$ cat src/rtl/ready_valid_join_buffered.sv
// Joins two ready/valid branches into one stream. Each branch is decoupled by its own
// FIFO so the branches can skew by up to DEPTH beats; both heads pop together.

module rvjb_branch_fifo #(
   parameter int WIDTH = 1,
   parameter int DEPTH = 2,
   parameter int PTR_W = $clog2(DEPTH),
   parameter int CNT_W = PTR_W + 1
) (
   input  logic             clk,
   input  logic             rst,
   input  logic             i_push,
   input  logic [WIDTH-1:0] i_data,
   input  logic             i_pop,
   output logic [WIDTH-1:0] o_head,
   output logic [CNT_W-1:0] o_count
);

   logic [WIDTH-1:0] r_mem [DEPTH];
   logic [PTR_W-1:0] r_rd_ptr;
   logic [PTR_W-1:0] r_wr_ptr;
   logic [CNT_W-1:0] r_count;

   // DEPTH is a power of two, so the pointers wrap by plain overflow.
   always_ff @(posedge clk) begin
      if (rst) begin
         r_rd_ptr <= '0;
         r_wr_ptr <= '0;
         r_count  <= '0;
      end else begin
         if (i_push) r_wr_ptr <= r_wr_ptr + PTR_W'(1);
         if (i_pop)  r_rd_ptr <= r_rd_ptr + PTR_W'(1);
         case ({i_push, i_pop})
            2'b10:   r_count <= r_count + CNT_W'(1);
            2'b01:   r_count <= r_count - CNT_W'(1);
            default: r_count <= r_count;
         endcase
      end
   end

   // NOTE: storage has no reset; validity is tracked by r_count alone.
   always_ff @(posedge clk) begin
      if (i_push) r_mem[r_wr_ptr] <= i_data;
   end

   assign o_head  = r_mem[r_rd_ptr];
   assign o_count = r_count;

endmodule

module ready_valid_join_buffered #(
   parameter int A_WIDTH = 1,
   parameter int B_WIDTH = 1,
   parameter int DEPTH   = 2
) (
   input  logic                       clk,
   input  logic                       rst,
   input  logic                       s1_valid,
   input  logic [A_WIDTH-1:0]         s1_data,
   output logic                       s1_ready,
   input  logic                       s2_valid,
   input  logic [B_WIDTH-1:0]         s2_data,
   output logic                       s2_ready,
   output logic                       m_valid,
   output logic [A_WIDTH+B_WIDTH-1:0] m_data,
   input  logic                       m_ready
);

   localparam int PTR_W = $clog2(DEPTH);
   localparam int CNT_W = PTR_W + 1;
   localparam logic [CNT_W-1:0] FULL_CNT = CNT_W'(DEPTH);

   if (DEPTH < 2 || (DEPTH & (DEPTH - 1)) != 0) begin : g_bad_depth
      $error("DEPTH must be a power of two and at least 2");
   end

   logic [CNT_W-1:0]   w_count1;
   logic [CNT_W-1:0]   w_count2;
   logic [A_WIDTH-1:0] w_head1;
   logic [B_WIDTH-1:0] w_head2;
   logic               w_push1;
   logic               w_push2;
   logic               w_pop;

   // Ready comes from registered counts only, so a full FIFO stays closed in its pop cycle.
   assign s1_ready = (w_count1 != FULL_CNT) && !rst;
   assign s2_ready = (w_count2 != FULL_CNT) && !rst;
   assign w_push1  = s1_valid && s1_ready;
   assign w_push2  = s2_valid && s2_ready;

   assign m_valid  = (w_count1 != '0) && (w_count2 != '0);
   assign w_pop    = m_valid && m_ready && !rst;
   assign m_data   = {w_head2, w_head1};

   rvjb_branch_fifo #(
      .WIDTH (A_WIDTH),
      .DEPTH (DEPTH)
   ) u_fifo1 (
      .clk     (clk),
      .rst     (rst),
      .i_push  (w_push1),
      .i_data  (s1_data),
      .i_pop   (w_pop),
      .o_head  (w_head1),
      .o_count (w_count1)
   );

   rvjb_branch_fifo #(
      .WIDTH (B_WIDTH),
      .DEPTH (DEPTH)
   ) u_fifo2 (
      .clk     (clk),
      .rst     (rst),
      .i_push  (w_push2),
      .i_data  (s2_data),
      .i_pop   (w_pop),
      .o_head  (w_head2),
      .o_count (w_count2)
   );

endmodule
$ cat config.mk
export PLATFORM = asap7
export DESIGN_NAME = ready_valid_join_buffered
export DESIGN_NICKNAME = d
export VERILOG_FILES = /design/src/rtl/ready_valid_join_buffered.sv
export SDC_FILE = /design/constraint.sdc
export NUM_CORES = 1
export LEC_CHECK = 0
export ABC_AREA = 1
export BUFFER_PORTS_ARGS = -buffer_cell BUFx2_ASAP7_75t_R
export CAP_MARGIN = 25
export CELL_PAD_IN_SITES_DETAIL_PLACEMENT = 0
export CELL_PAD_IN_SITES_GLOBAL_PLACEMENT = 1
export CORE_MARGIN = 1
export CORE_UTILIZATION = 45
export CORNER = TC
export DETAILED_ROUTE_END_ITERATION = 16
export GPL_TIMING_DRIVEN = 0
export PLACE_DENSITY_LB_ADDON = 0.2
export SLEW_MARGIN = 40
export SYNTH_ARGS = -nofsm -noshare
export SYNTH_HDL_FRONTEND = slang
export SYNTH_SLANG_ARGS = --single-unit
$ cat constraint.sdc
# times in ps, capacitances in fF
create_clock -name clk -period 352 [get_ports clk]
set_input_delay 70.4 -clock clk [delete_from_list [all_inputs] [get_ports clk]]
set_output_delay 70.4 -clock clk [all_outputs]
set_load 5 [all_outputs]
==> results of run 1 <==
==> power by group <==
group          switching (mW)  total [mW]  internal, mW  leakage, nW
registers             0.00572      0.0624        0.0567         3.14
clock network          0.0138      0.0227       0.00884        0.205
logic                  0.0234      0.0434        0.0200         7.01
==> worst max path at each step <==
stage          cells past startpoint  slack, ps       to                             from
2_1_floorplan                      3        129  m_valid  u_fifo2.o_count[0]$_SDFFE_PP0P_
3_3_place_gp                       4        114  m_valid  u_fifo2.o_count[0]$_SDFFE_PP0P_
3_5_place_dp                       4        113  m_valid  u_fifo2.o_count[0]$_SDFFE_PP0P_
4_1_cts                            4         64  m_valid  u_fifo2.o_count[0]$_SDFFE_PP0P_
5_1_grt                            4         54  m_valid  u_fifo2.o_count[0]$_SDFFE_PP0P_
6_report                           4         66  m_valid  u_fifo2.o_count[0]$_SDFFE_PP0P_
==> routing by layer <==
| metal | part of all wire, % | track usage (%) |
|---|---|---|
| M2 | 42 | 8.80 |
| M3 | 46 | 7.27 |
| M7 | 0 | 0 |
| M4 | 7.2 | 1.75 |
| M5 | 3.6 | 2.13 |
| M6 | 0 | 0 |
==> cells by family after synthesis <==
family,after synthesis,share of synthesized area (%)
AOI/OAI and AO/OA,18,18.2
xor gates and xnor gates,4,5.59
buffers and inverters,15,7.50
DFF,14,35.6
and+or+nand+nor,38,33.2
==> cell type report <==
cell class | instances | area, um^2 | share of cell area, %
Buffer | 3 | 0.292 | 2.16
Clock buffer | 3 | 0.219 | 1.62
Sequential cell | 14 | 4.08 | 30.3
Inverter | 12 | 0.569 | 4.22
Timing Repair Buffer | 10 | 0.729 | 5.41
Multi-Input combinational cell | 60 | 6.53 | 48.5
Tap cell | 36 | 1.05 | 7.79
==> tightest hold or removal path, cell delays in order <==
cell and delay (ps):
BUFx2 17, NOR2x1 11, AOI21x1 8
==> layout by cell type, fill, tap and decap left out <==
| cell type | count |
|---|---|
| AND2x4 | 2 |
| XOR2x2 | 4 |
| OA21x2 | 5 |
| BUFx6f | 1 |
| OR3x1 | 2 |
| DFFHQNx1 | 14 |
| AND3x1 | 7 |
| INVx2 | 3 |
| AOI211x1 | 2 |
| OAI21x1 | 4 |
| BUFx2 | 15 |
| NAND3x1 | 1 |
| INVx1 | 9 |
| OR2x2 | 2 |
| AOI21x1 | 5 |
| NAND2x1 | 14 |
| NOR2x1 | 5 |
| AO21x1 | 2 |
| NOR2x2 | 5 |
==> through the flow <==
step / utilization (%) / worst slack [ps] / hold slack, ps / std cells / power [mW]
global route: 55.2 / 54.4 / 48.5 / 138 / 0.133
CTS: 55.2 / 63.6 / 48.0 / 138 / 0.130
floorplan: - / 129 / 51.4 / 89 / 0.102
detailed placement: 54.3 / 113 / 54.0 / 135 / 0.108
finish: 55.2 / 65.6 / 48.8 / 138 / 0.129
global placement: 54.3 / 114 / 53.3 / 135 / 0.108
==> results_dict.tcl, run 1 <==
set metrics [dict create \
    status "complete, no violations" \
    drc 0 \
    cts_buffers 3 \
    hold_depth 3 \
    cts_resized 0 \
    setup-violations-final 0 \
    holdBufCountCts 0 \
    drv_cap 0 \
    regToRegEndpoint "u_fifo2.o_count[0]$_SDFFE_PP0P_" \
    ys_seq_area_share_pct 35.6 \
    wl_m2_um 58 \
    ios 12 \
    worstPathArrival_ps 216 \
    slowest_delay_ps 73 \
    crit_family "flip-flops" \
    grt_max_degree 11 \
    grt_pass1_vias 706 \
    dpl_cell_area_um2 13.3 \
    cts_buffer_depth 2 \
    start_util_pct 47.0 \
    ant_nets 0 \
    cp_data_required_time_ps 282 \
    post-cts-setup-buffer-count 0 \
    syn_nets 96 \
    core_area_um2 24.4 \
    max_freq_mhz 3490 \
    synth_top_area_share_pct 35.6 \
    die_area_um2 49.7 \
    dr.first_iter.drc_count 4 \
    via_per_inst 4.98 \
    async_flop_share_pct 0 \
    wl_m3_um 64 \
    clk_pin_slew_ps 24 \
    cp-end-kind "output pin" \
    cp_cell_sequence "NAND2x1, NAND2x1, INVx1, BUFx2" \
    num-nets-final 111 \
    final-max-slew-violation-count 0 \
    die_h_um 7.05 \
    grt_use_total_pct 4.04 \
    reg2reg_from "u_fifo1.o_count[0]$_SDFFE_PP0P_" \
    hold_end "u_fifo1.r_mem[1]$_DFFE_PP_" \
    via_count 687 \
    n_fill_cell 152 \
    syn_avg_cell_area_um2 0.129 \
    ys_warn_count 1 \
    ys_ff_latch 14 \
    path_max_fanout 5 \
    numPortBuffers 10 \
    hold_start "s1_data" \
    cts_tree "built" \
    postSynthCellCount 89 \
    wl_um 138 \
    die_x_um 7.05 \
    n_antenna_cell 0 \
    fp-row-count 18 \
    ff2ff_path_depth 6 \
    final.min_clock_period_ps 286 \
    cts_root_buffer "BUFx2" \
    finalSetupTns_ps 0 \
    clock-sinks 14 \
    syn_area_um2 11.5 \
    dr_wl_m4_um 10 \
    r2r_slack_ps 126 \
    cts-htree-levels 1 \
    place_congestion 0.465 \
    wl_per_cell_um 1.00 \
    drive_above_1_share_pct 36.3 \
    ys.flop_type "DFFHQNx1" \
    synth.largest_area_cell "DFFHQNx1" \
    clk_latency_ps 41 \
    ys_top_cells_by_count "14 x DFFHQNx1, 14 x NAND2x1, 9 x INVx1, 7 x AND3x1" \
    min_path_type "primary input to flip-flop" \
    final-hold-violation-count 0 \
    rsz0062_at_grt "no" \
    start_kind "flip-flop" \
    min_period_over_period_pct 81.4 \
    area_growth_pct 17.4 \
    leakagePower_nw 10.4 \
    max_slew.worst_pin.slew_ps 75.7 \
    max_slew_margin_pct 76.3 \
    ir_worst_vdd_mv 3.41 \
    grt_first_pass_wirelength_um 259 \
    synth.area.top_cells "DFFHQNx1 36%, NAND2x1 11%, NOR2x2 6.4%, XOR2x2 5.6%, AND3x1 5.3%" \
    dr.pass1.iters 2 \
    synth_cell_type_count 19 \
    skew_ps 2.65 \
    design_area_um2 13.5 \
    p_per_area_mw_per_mm2 9540 \
    worstSetupPathType "flip-flop to output pin" \
    dp.final_hpwl_um 115 \
    crit_buf_inv 2 \
    critPathSlowestCell "DFFHQNx1" \
    grt-ovfl-total 0 \
    cp_common_cell "NAND2x1" \
]
Power figures use the tool's default switching activity.
==> inputs of run 2 (changes only) <==
- ABC_AREA: 1 -> 0
- CORE_UTILIZATION: 45 -> 39
- clock period: 352 -> 260 ps (I/O delays scaled with it)
==> results_dict.tcl, run 2 <==
set metrics [dict create \
    status "complete, no violations" \
    drc 0 \
    min_path_type "primary input to flip-flop" \
    final-max-slew-violation-count 0 \
    grt_max_degree 11 \
    cp_data_required_time_ps 208 \
    clk_pin_slew_ps 25 \
    yosysMostFrequentCell "DFFHQNx1" \
    dr.pass1.iters 2 \
    cts_root_buffer "BUFx2" \
    ys_warn_count 1 \
    grt_pass1_vias 652 \
    skew_ps 2.46 \
    numPortBuffers 11 \
    holdBufCountCts 0 \
    wl_um 140 \
    fp-row-count 18 \
    crit_family "flip-flops" \
    synth.area.top_cells "DFFHQNx1 40%, AND3x1 8.5%, NAND2x1 6.8%, OA21x2 6.0%, NOR2x1 5.1%" \
    synth_top_area_share_pct 39.8 \
    core_area_um2 24.7 \
    postSynthCellCount 80 \
    via_per_inst 4.97 \
    dr.first_iter.drc_count 27 \
    ys_seq_area_share_pct 39.8 \
    syn_avg_cell_area_um2 0.128 \
    p_per_area_mw_per_mm2 12800 \
    syn_area_um2 10.3 \
    final_common_cell "BUFx2" \
    num-nets-final 105 \
    grt-ovfl-total 0 \
    post-place-ws_ps 30.0 \
    worstSetupPathType "flip-flop to output pin" \
    n_antenna_cell 0 \
    max_slew_margin_pct 81.8 \
    cts_buffers 3 \
    synth.largest_area_cell "DFFHQNx1" \
    die_area_um2 50.8 \
    die_x_um 7.13 \
    cts_resized 0 \
    drv_cap 0 \
    cts-htree-levels 1 \
    final.min_clock_period_ps 251 \
    via_count 656 \
    cts_buffer_depth 2 \
    ys_ff_latch 14 \
    grt_first_pass_wirelength_um 251 \
    drive_above_1_share_pct 41.7 \
    ir_worst_vdd_mv 3.78 \
    ant_nets 0 \
    grt_use_total_pct 3.92 \
    start_kind "flip-flop" \
    critPathSlowestCell "DFFHQNx1" \
    area_growth_pct 21.9 \
    setup-violations-final 0 \
    crit_buf_inv 1 \
    clock-sinks 14 \
    final-hold-violation-count 0 \
    worst_slack_ps 9.02 \
    wl_per_cell_um 1.06 \
    synth_cell_type_count 18 \
    clk_latency_ps 42 \
    final_cell_mix "16 x BUFx2, 14 x DFFHQNx1, 10 x AND3x1, 8 x INVx1, 8 x NAND2x1" \
    path_max_fanout 6 \
    cp_cell_sequence "NAND2x1, AND2x2, BUFx2" \
    start_util_pct 41.6 \
    place_congestion 0.489 \
    cts_tree "built" \
    ys_top_cells_by_count "14 x DFFHQNx1, 10 x AND3x1, 8 x INVx1, 8 x NAND2x1" \
    n_fill_cell 152 \
    max_freq_mhz 3980 \
    ios 12 \
    min_period_over_period_pct 96.5 \
    worstPathArrival_ps 199 \
    rsz0062_at_grt "no" \
    slowest_delay_ps 74 \
    finalSetupTns_ps 0 \
    cp-end-kind "output pin" \
    max_slew.worst_pin.slew_ps 58.4 \
    syn_nets 87 \
    async_flop_share_pct 0 \
    dp.final_hpwl_um 109 \
    ys.flop_type "DFFHQNx1" \
    leakagePower_nw 9.99 \
    die_h_um 7.13 \
]
-- run 2: cell types whose count changed after synthesis, moves of 3 or more --
cell,delta
XOR2x2,-4
NAND2x1,-6
AND3x1,+3
NOR2x2,-5
OAI21x1,-4
AND2x2,+5
INVx2,-3
AOI21x1,-3
-- run 2: cell families (layout without fill, tap and decap cells) --
kind of cell	count (synthesis)	after routing	share of synthesized area (%)
simple gates	34	34	29.3
compound gates	16	16	17.4
flops	14	14	39.8
buf+inv	12	28	6.97
xor+xnor	4	4	6.54
-- run 2: final cells by class --
type / count / area [um^2] / share of cell area (%)
Multi-Input combinational cell: 54 / 5.45 / 43.6
Sequential cell: 14 / 4.08 / 32.7
Tap cell: 36 / 1.05 / 8.40
Timing Repair Buffer: 13 / 0.977 / 7.82
Inverter: 9 / 0.423 / 3.38
Buffer: 3 / 0.292 / 2.33
Clock buffer: 3 / 0.219 / 1.75
-- run 2: path summary, 6_finish.rpt --
path         slack [ps]                              end                            start  cells past startpoint
max                   9                          m_valid  u_fifo1.o_count[1]$_SDFFE_PP0P_                      3
min                  31  u_fifo2.o_count[0]$_SDFFE_PP0P_                              rst                      2
max reg2reg          40  u_fifo1.o_count[0]$_SDFFE_PP0P_  u_fifo2.o_count[1]$_SDFFE_PP0P_                      4
min reg2reg          65       u_fifo1.r_mem[1]$_DFFE_PP_       u_fifo1.r_mem[1]$_DFFE_PP_                      2
-- run 2: report_power, final --
group / switching (mW) / internal (mW)
combinational: 0.0228 / 0.0247
clock: 0.0195 / 0.0120
sequential: 0.00580 / 0.0753
-- run 2: per-layer routing --
metal | vias to the layer above | wire length [um] | GRT usage, %
M1 | 290 | - | -
M2 | 346 | 60 | 8.23
M3 | 14 | 64 | 7.23
M4 | 6 | 9 | 1.75
M5 | 0 | 5 | 2.05
M6 | 0 | 0 | 0
M7 | - | 0 | 0
-- run 2: stage by stage --
stage | std cells | instance area, um^2 | hold slack [ps] | power (mW) | utilization (%)
floorplan | 80 | 10.2 | 49.1 | 0.121 | -
global placement | 127 | 12.1 | 65.7 | 0.130 | 49.1
detailed placement | 127 | 12.1 | 66.1 | 0.130 | 49.1
CTS | 130 | 12.3 | 31.5 | 0.160 | 49.9
global route | 132 | 12.5 | 30.5 | 0.165 | 50.7
finish | 132 | 12.5 | 31.1 | 0.160 | 50.7
-- run 2: what timing repair did --
item,CTS,global route
hold endpoints to repair,0,0
endpoints found under the setup margin,0,2
setup buffers,0,2
==> inputs of run 3 (changes only) <==
--- a/config.mk
+++ b/config.mk
@@ -16,4 +16,5 @@
 export DETAILED_ROUTE_END_ITERATION = 16
 export GPL_TIMING_DRIVEN = 0
+export HOLD_SLACK_MARGIN = 15.0
 export PLACE_DENSITY_LB_ADDON = 0.2
 export SLEW_MARGIN = 40
==> constraint.sdc (replaced) <==
# times in ps, capacitances in fF
create_clock -name clk -period 260 [get_ports clk]
set_input_delay 0 -clock clk [delete_from_list [all_inputs] [get_ports clk]]
set_output_delay 0 -clock clk [all_outputs]
set_load 5 [all_outputs]
==> results_dict.tcl, run 3 (same netlist as run 2, synthesis figures left out) <==
set metrics [dict create \
    die_x_um 7.13 \
    grt_max_degree 11 \
    cp_data_required_time_ps 292 \
    via_count 688 \
    drive_above_1_share_pct 46.7 \
    min_path_type "primary input to flip-flop" \
    final_common_cell "BUFx2" \
    clk_pin_slew_ps 25 \
    ant_nets 0 \
    max_slew.worst_pin.slew_ps 58.7 \
    max_freq_mhz 4250 \
    start_kind "flip-flop" \
    n_fill_cell 151 \
    wl_um 145 \
    crit_family "simple AND/OR/NAND/NOR gates" \
    post-place-ws_ps 38.8 \
    start_util_pct 41.6 \
    cp_cell_sequence "NAND2x1, AND4x2, XNOR2x2, NOR2x1, BUFx2" \
    die_h_um 7.13 \
    drc 0 \
    wl_per_cell_um 1.03 \
    cts-htree-levels 1 \
    via_per_inst 4.88 \
    leakagePower_nw 10.5 \
    finalSetupTns_ps 0 \
    status "complete, no violations" \
    worstPathArrival_ps 267 \
    core_area_um2 24.7 \
    cts_resized 0 \
    worst_slack_ps 24.7 \
    final-max-slew-violation-count 0 \
    p_per_area_mw_per_mm2 12300 \
    worstSetupPathType "flip-flop to flip-flop" \
    final_cell_mix "27 x BUFx2, 14 x DFFHQNx1, 10 x AND3x1, 8 x INVx1, 8 x NAND2x1" \
    n_antenna_cell 0 \
    critPathSlowestCell "DFFHQNx1" \
    cts_tree "built" \
    numPortBuffers 11 \
    max_slew_margin_pct 81.7 \
    worst_hold_slack_ps 15.9 \
    setup-violations-final 0 \
    cts_buffer_depth 2 \
    clk_latency_ps 42 \
    dp.final_hpwl_um 109 \
    slowest_delay_ps 75 \
    cp-end-kind "flip-flop" \
    area_growth_pct 28.0 \
    clock-sinks 14 \
    grt_first_pass_wirelength_um 265 \
    fp-row-count 18 \
    ios 12 \
    grt_use_total_pct 4.14 \
    p_total_mw 0.162 \
    dr.first_iter.drc_count 22 \
    place_congestion 0.489 \
    min_period_over_period_pct 90.5 \
    dr.pass1.iters 2 \
    grt_pass1_vias 701 \
    drv_cap 0 \
    skew_ps 2.96 \
    path_max_fanout 6 \
    final.min_clock_period_ps 235 \
    ir_worst_vdd_mv 3.78 \
    num-nets-final 114 \
    crit_buf_inv 1 \
    die_area_um2 50.8 \
    rsz0062_at_grt "no" \
    cts_root_buffer "BUFx2" \
    final-hold-violation-count 0 \
    grt-ovfl-total 0 \
    cts_buffers 3 \
]
-- run 3: cell count changes in the layout (fill, tap and decap cells not counted) --
| cell | before | now |
|---|---|---|
| BUFx3 | 2 | 0 |
| BUFx2 | 16 | 27 |
-- run 3: metal layers --
| metal | wire length (um) | vias to the layer above | track usage [%] |
|---|---|---|---|
| M1 | - | 308 | - |
| M2 | 58 | 354 | 8.16 |
| M3 | 71 | 20 | 8.24 |
| M4 | 11 | 6 | 1.92 |
| M5 | 4 | 0 | 1.88 |
| M6 | 0 | 0 | 0 |
| M7 | 0 | - | 0 |
-- run 3: stage by stage --
stage | utilization [%] | std cells | instance area (um^2)
global route | 53.2 | 141 | 13.1
CTS | 53.2 | 141 | 13.1
finish | 53.2 | 141 | 13.1
floorplan | - | 80 | 10.2
detailed placement | 49.1 | 127 | 12.1
global placement | 49.1 | 127 | 12.1
-- run 3: area by class of cell --
cell class,count,area [um^2],area share [%]
buffer,3,0.292,2.22
timing repair buffer,22,1.60,12.2
tap,36,1.05,8.00
inverter,9,0.423,3.22
clock buffer,3,0.219,1.67
multi-input combinational,54,5.45,41.6
sequential,14,4.08,31.1
-- run 3: repair_timing --
action / 4_1_cts / 5_1_grt
setup buffers: 0 / 0
hold buffers: 11 / 0
hold endpoints to repair: 14 / 0
-- run 3: report_power, final --
group          total [mW]  internal, mW  leakage, nW  switching (mW)
registers          0.0813        0.0753         3.14         0.00603
clock network      0.0315        0.0120        0.205          0.0195
logic              0.0489        0.0259         7.13          0.0230
-- run 3: worst min-delay path, stage by stage --
cell and delay [ps]:
BUFx2 13, BUFx2 21, AOI211x1 16, OA21x2 24
-- run 3: worst paths after layout --
kind / cells past startpoint / endpoint / slack, ps / from
max reg2reg: 5 / u_fifo1.o_count[0]$_SDFFE_PP0P_ / 25 / u_fifo2.o_count[1]$_SDFFE_PP0P_
max: 5 / u_fifo1.o_count[0]$_SDFFE_PP0P_ / 25 / u_fifo2.o_count[1]$_SDFFE_PP0P_
min reg2reg: 2 / u_fifo1.r_mem[1]$_DFFE_PP_ / 65 / u_fifo1.r_mem[1]$_DFFE_PP_
min: 4 / u_fifo1.o_count[1]$_SDFFE_PP0P_ / 16 / s1_valid
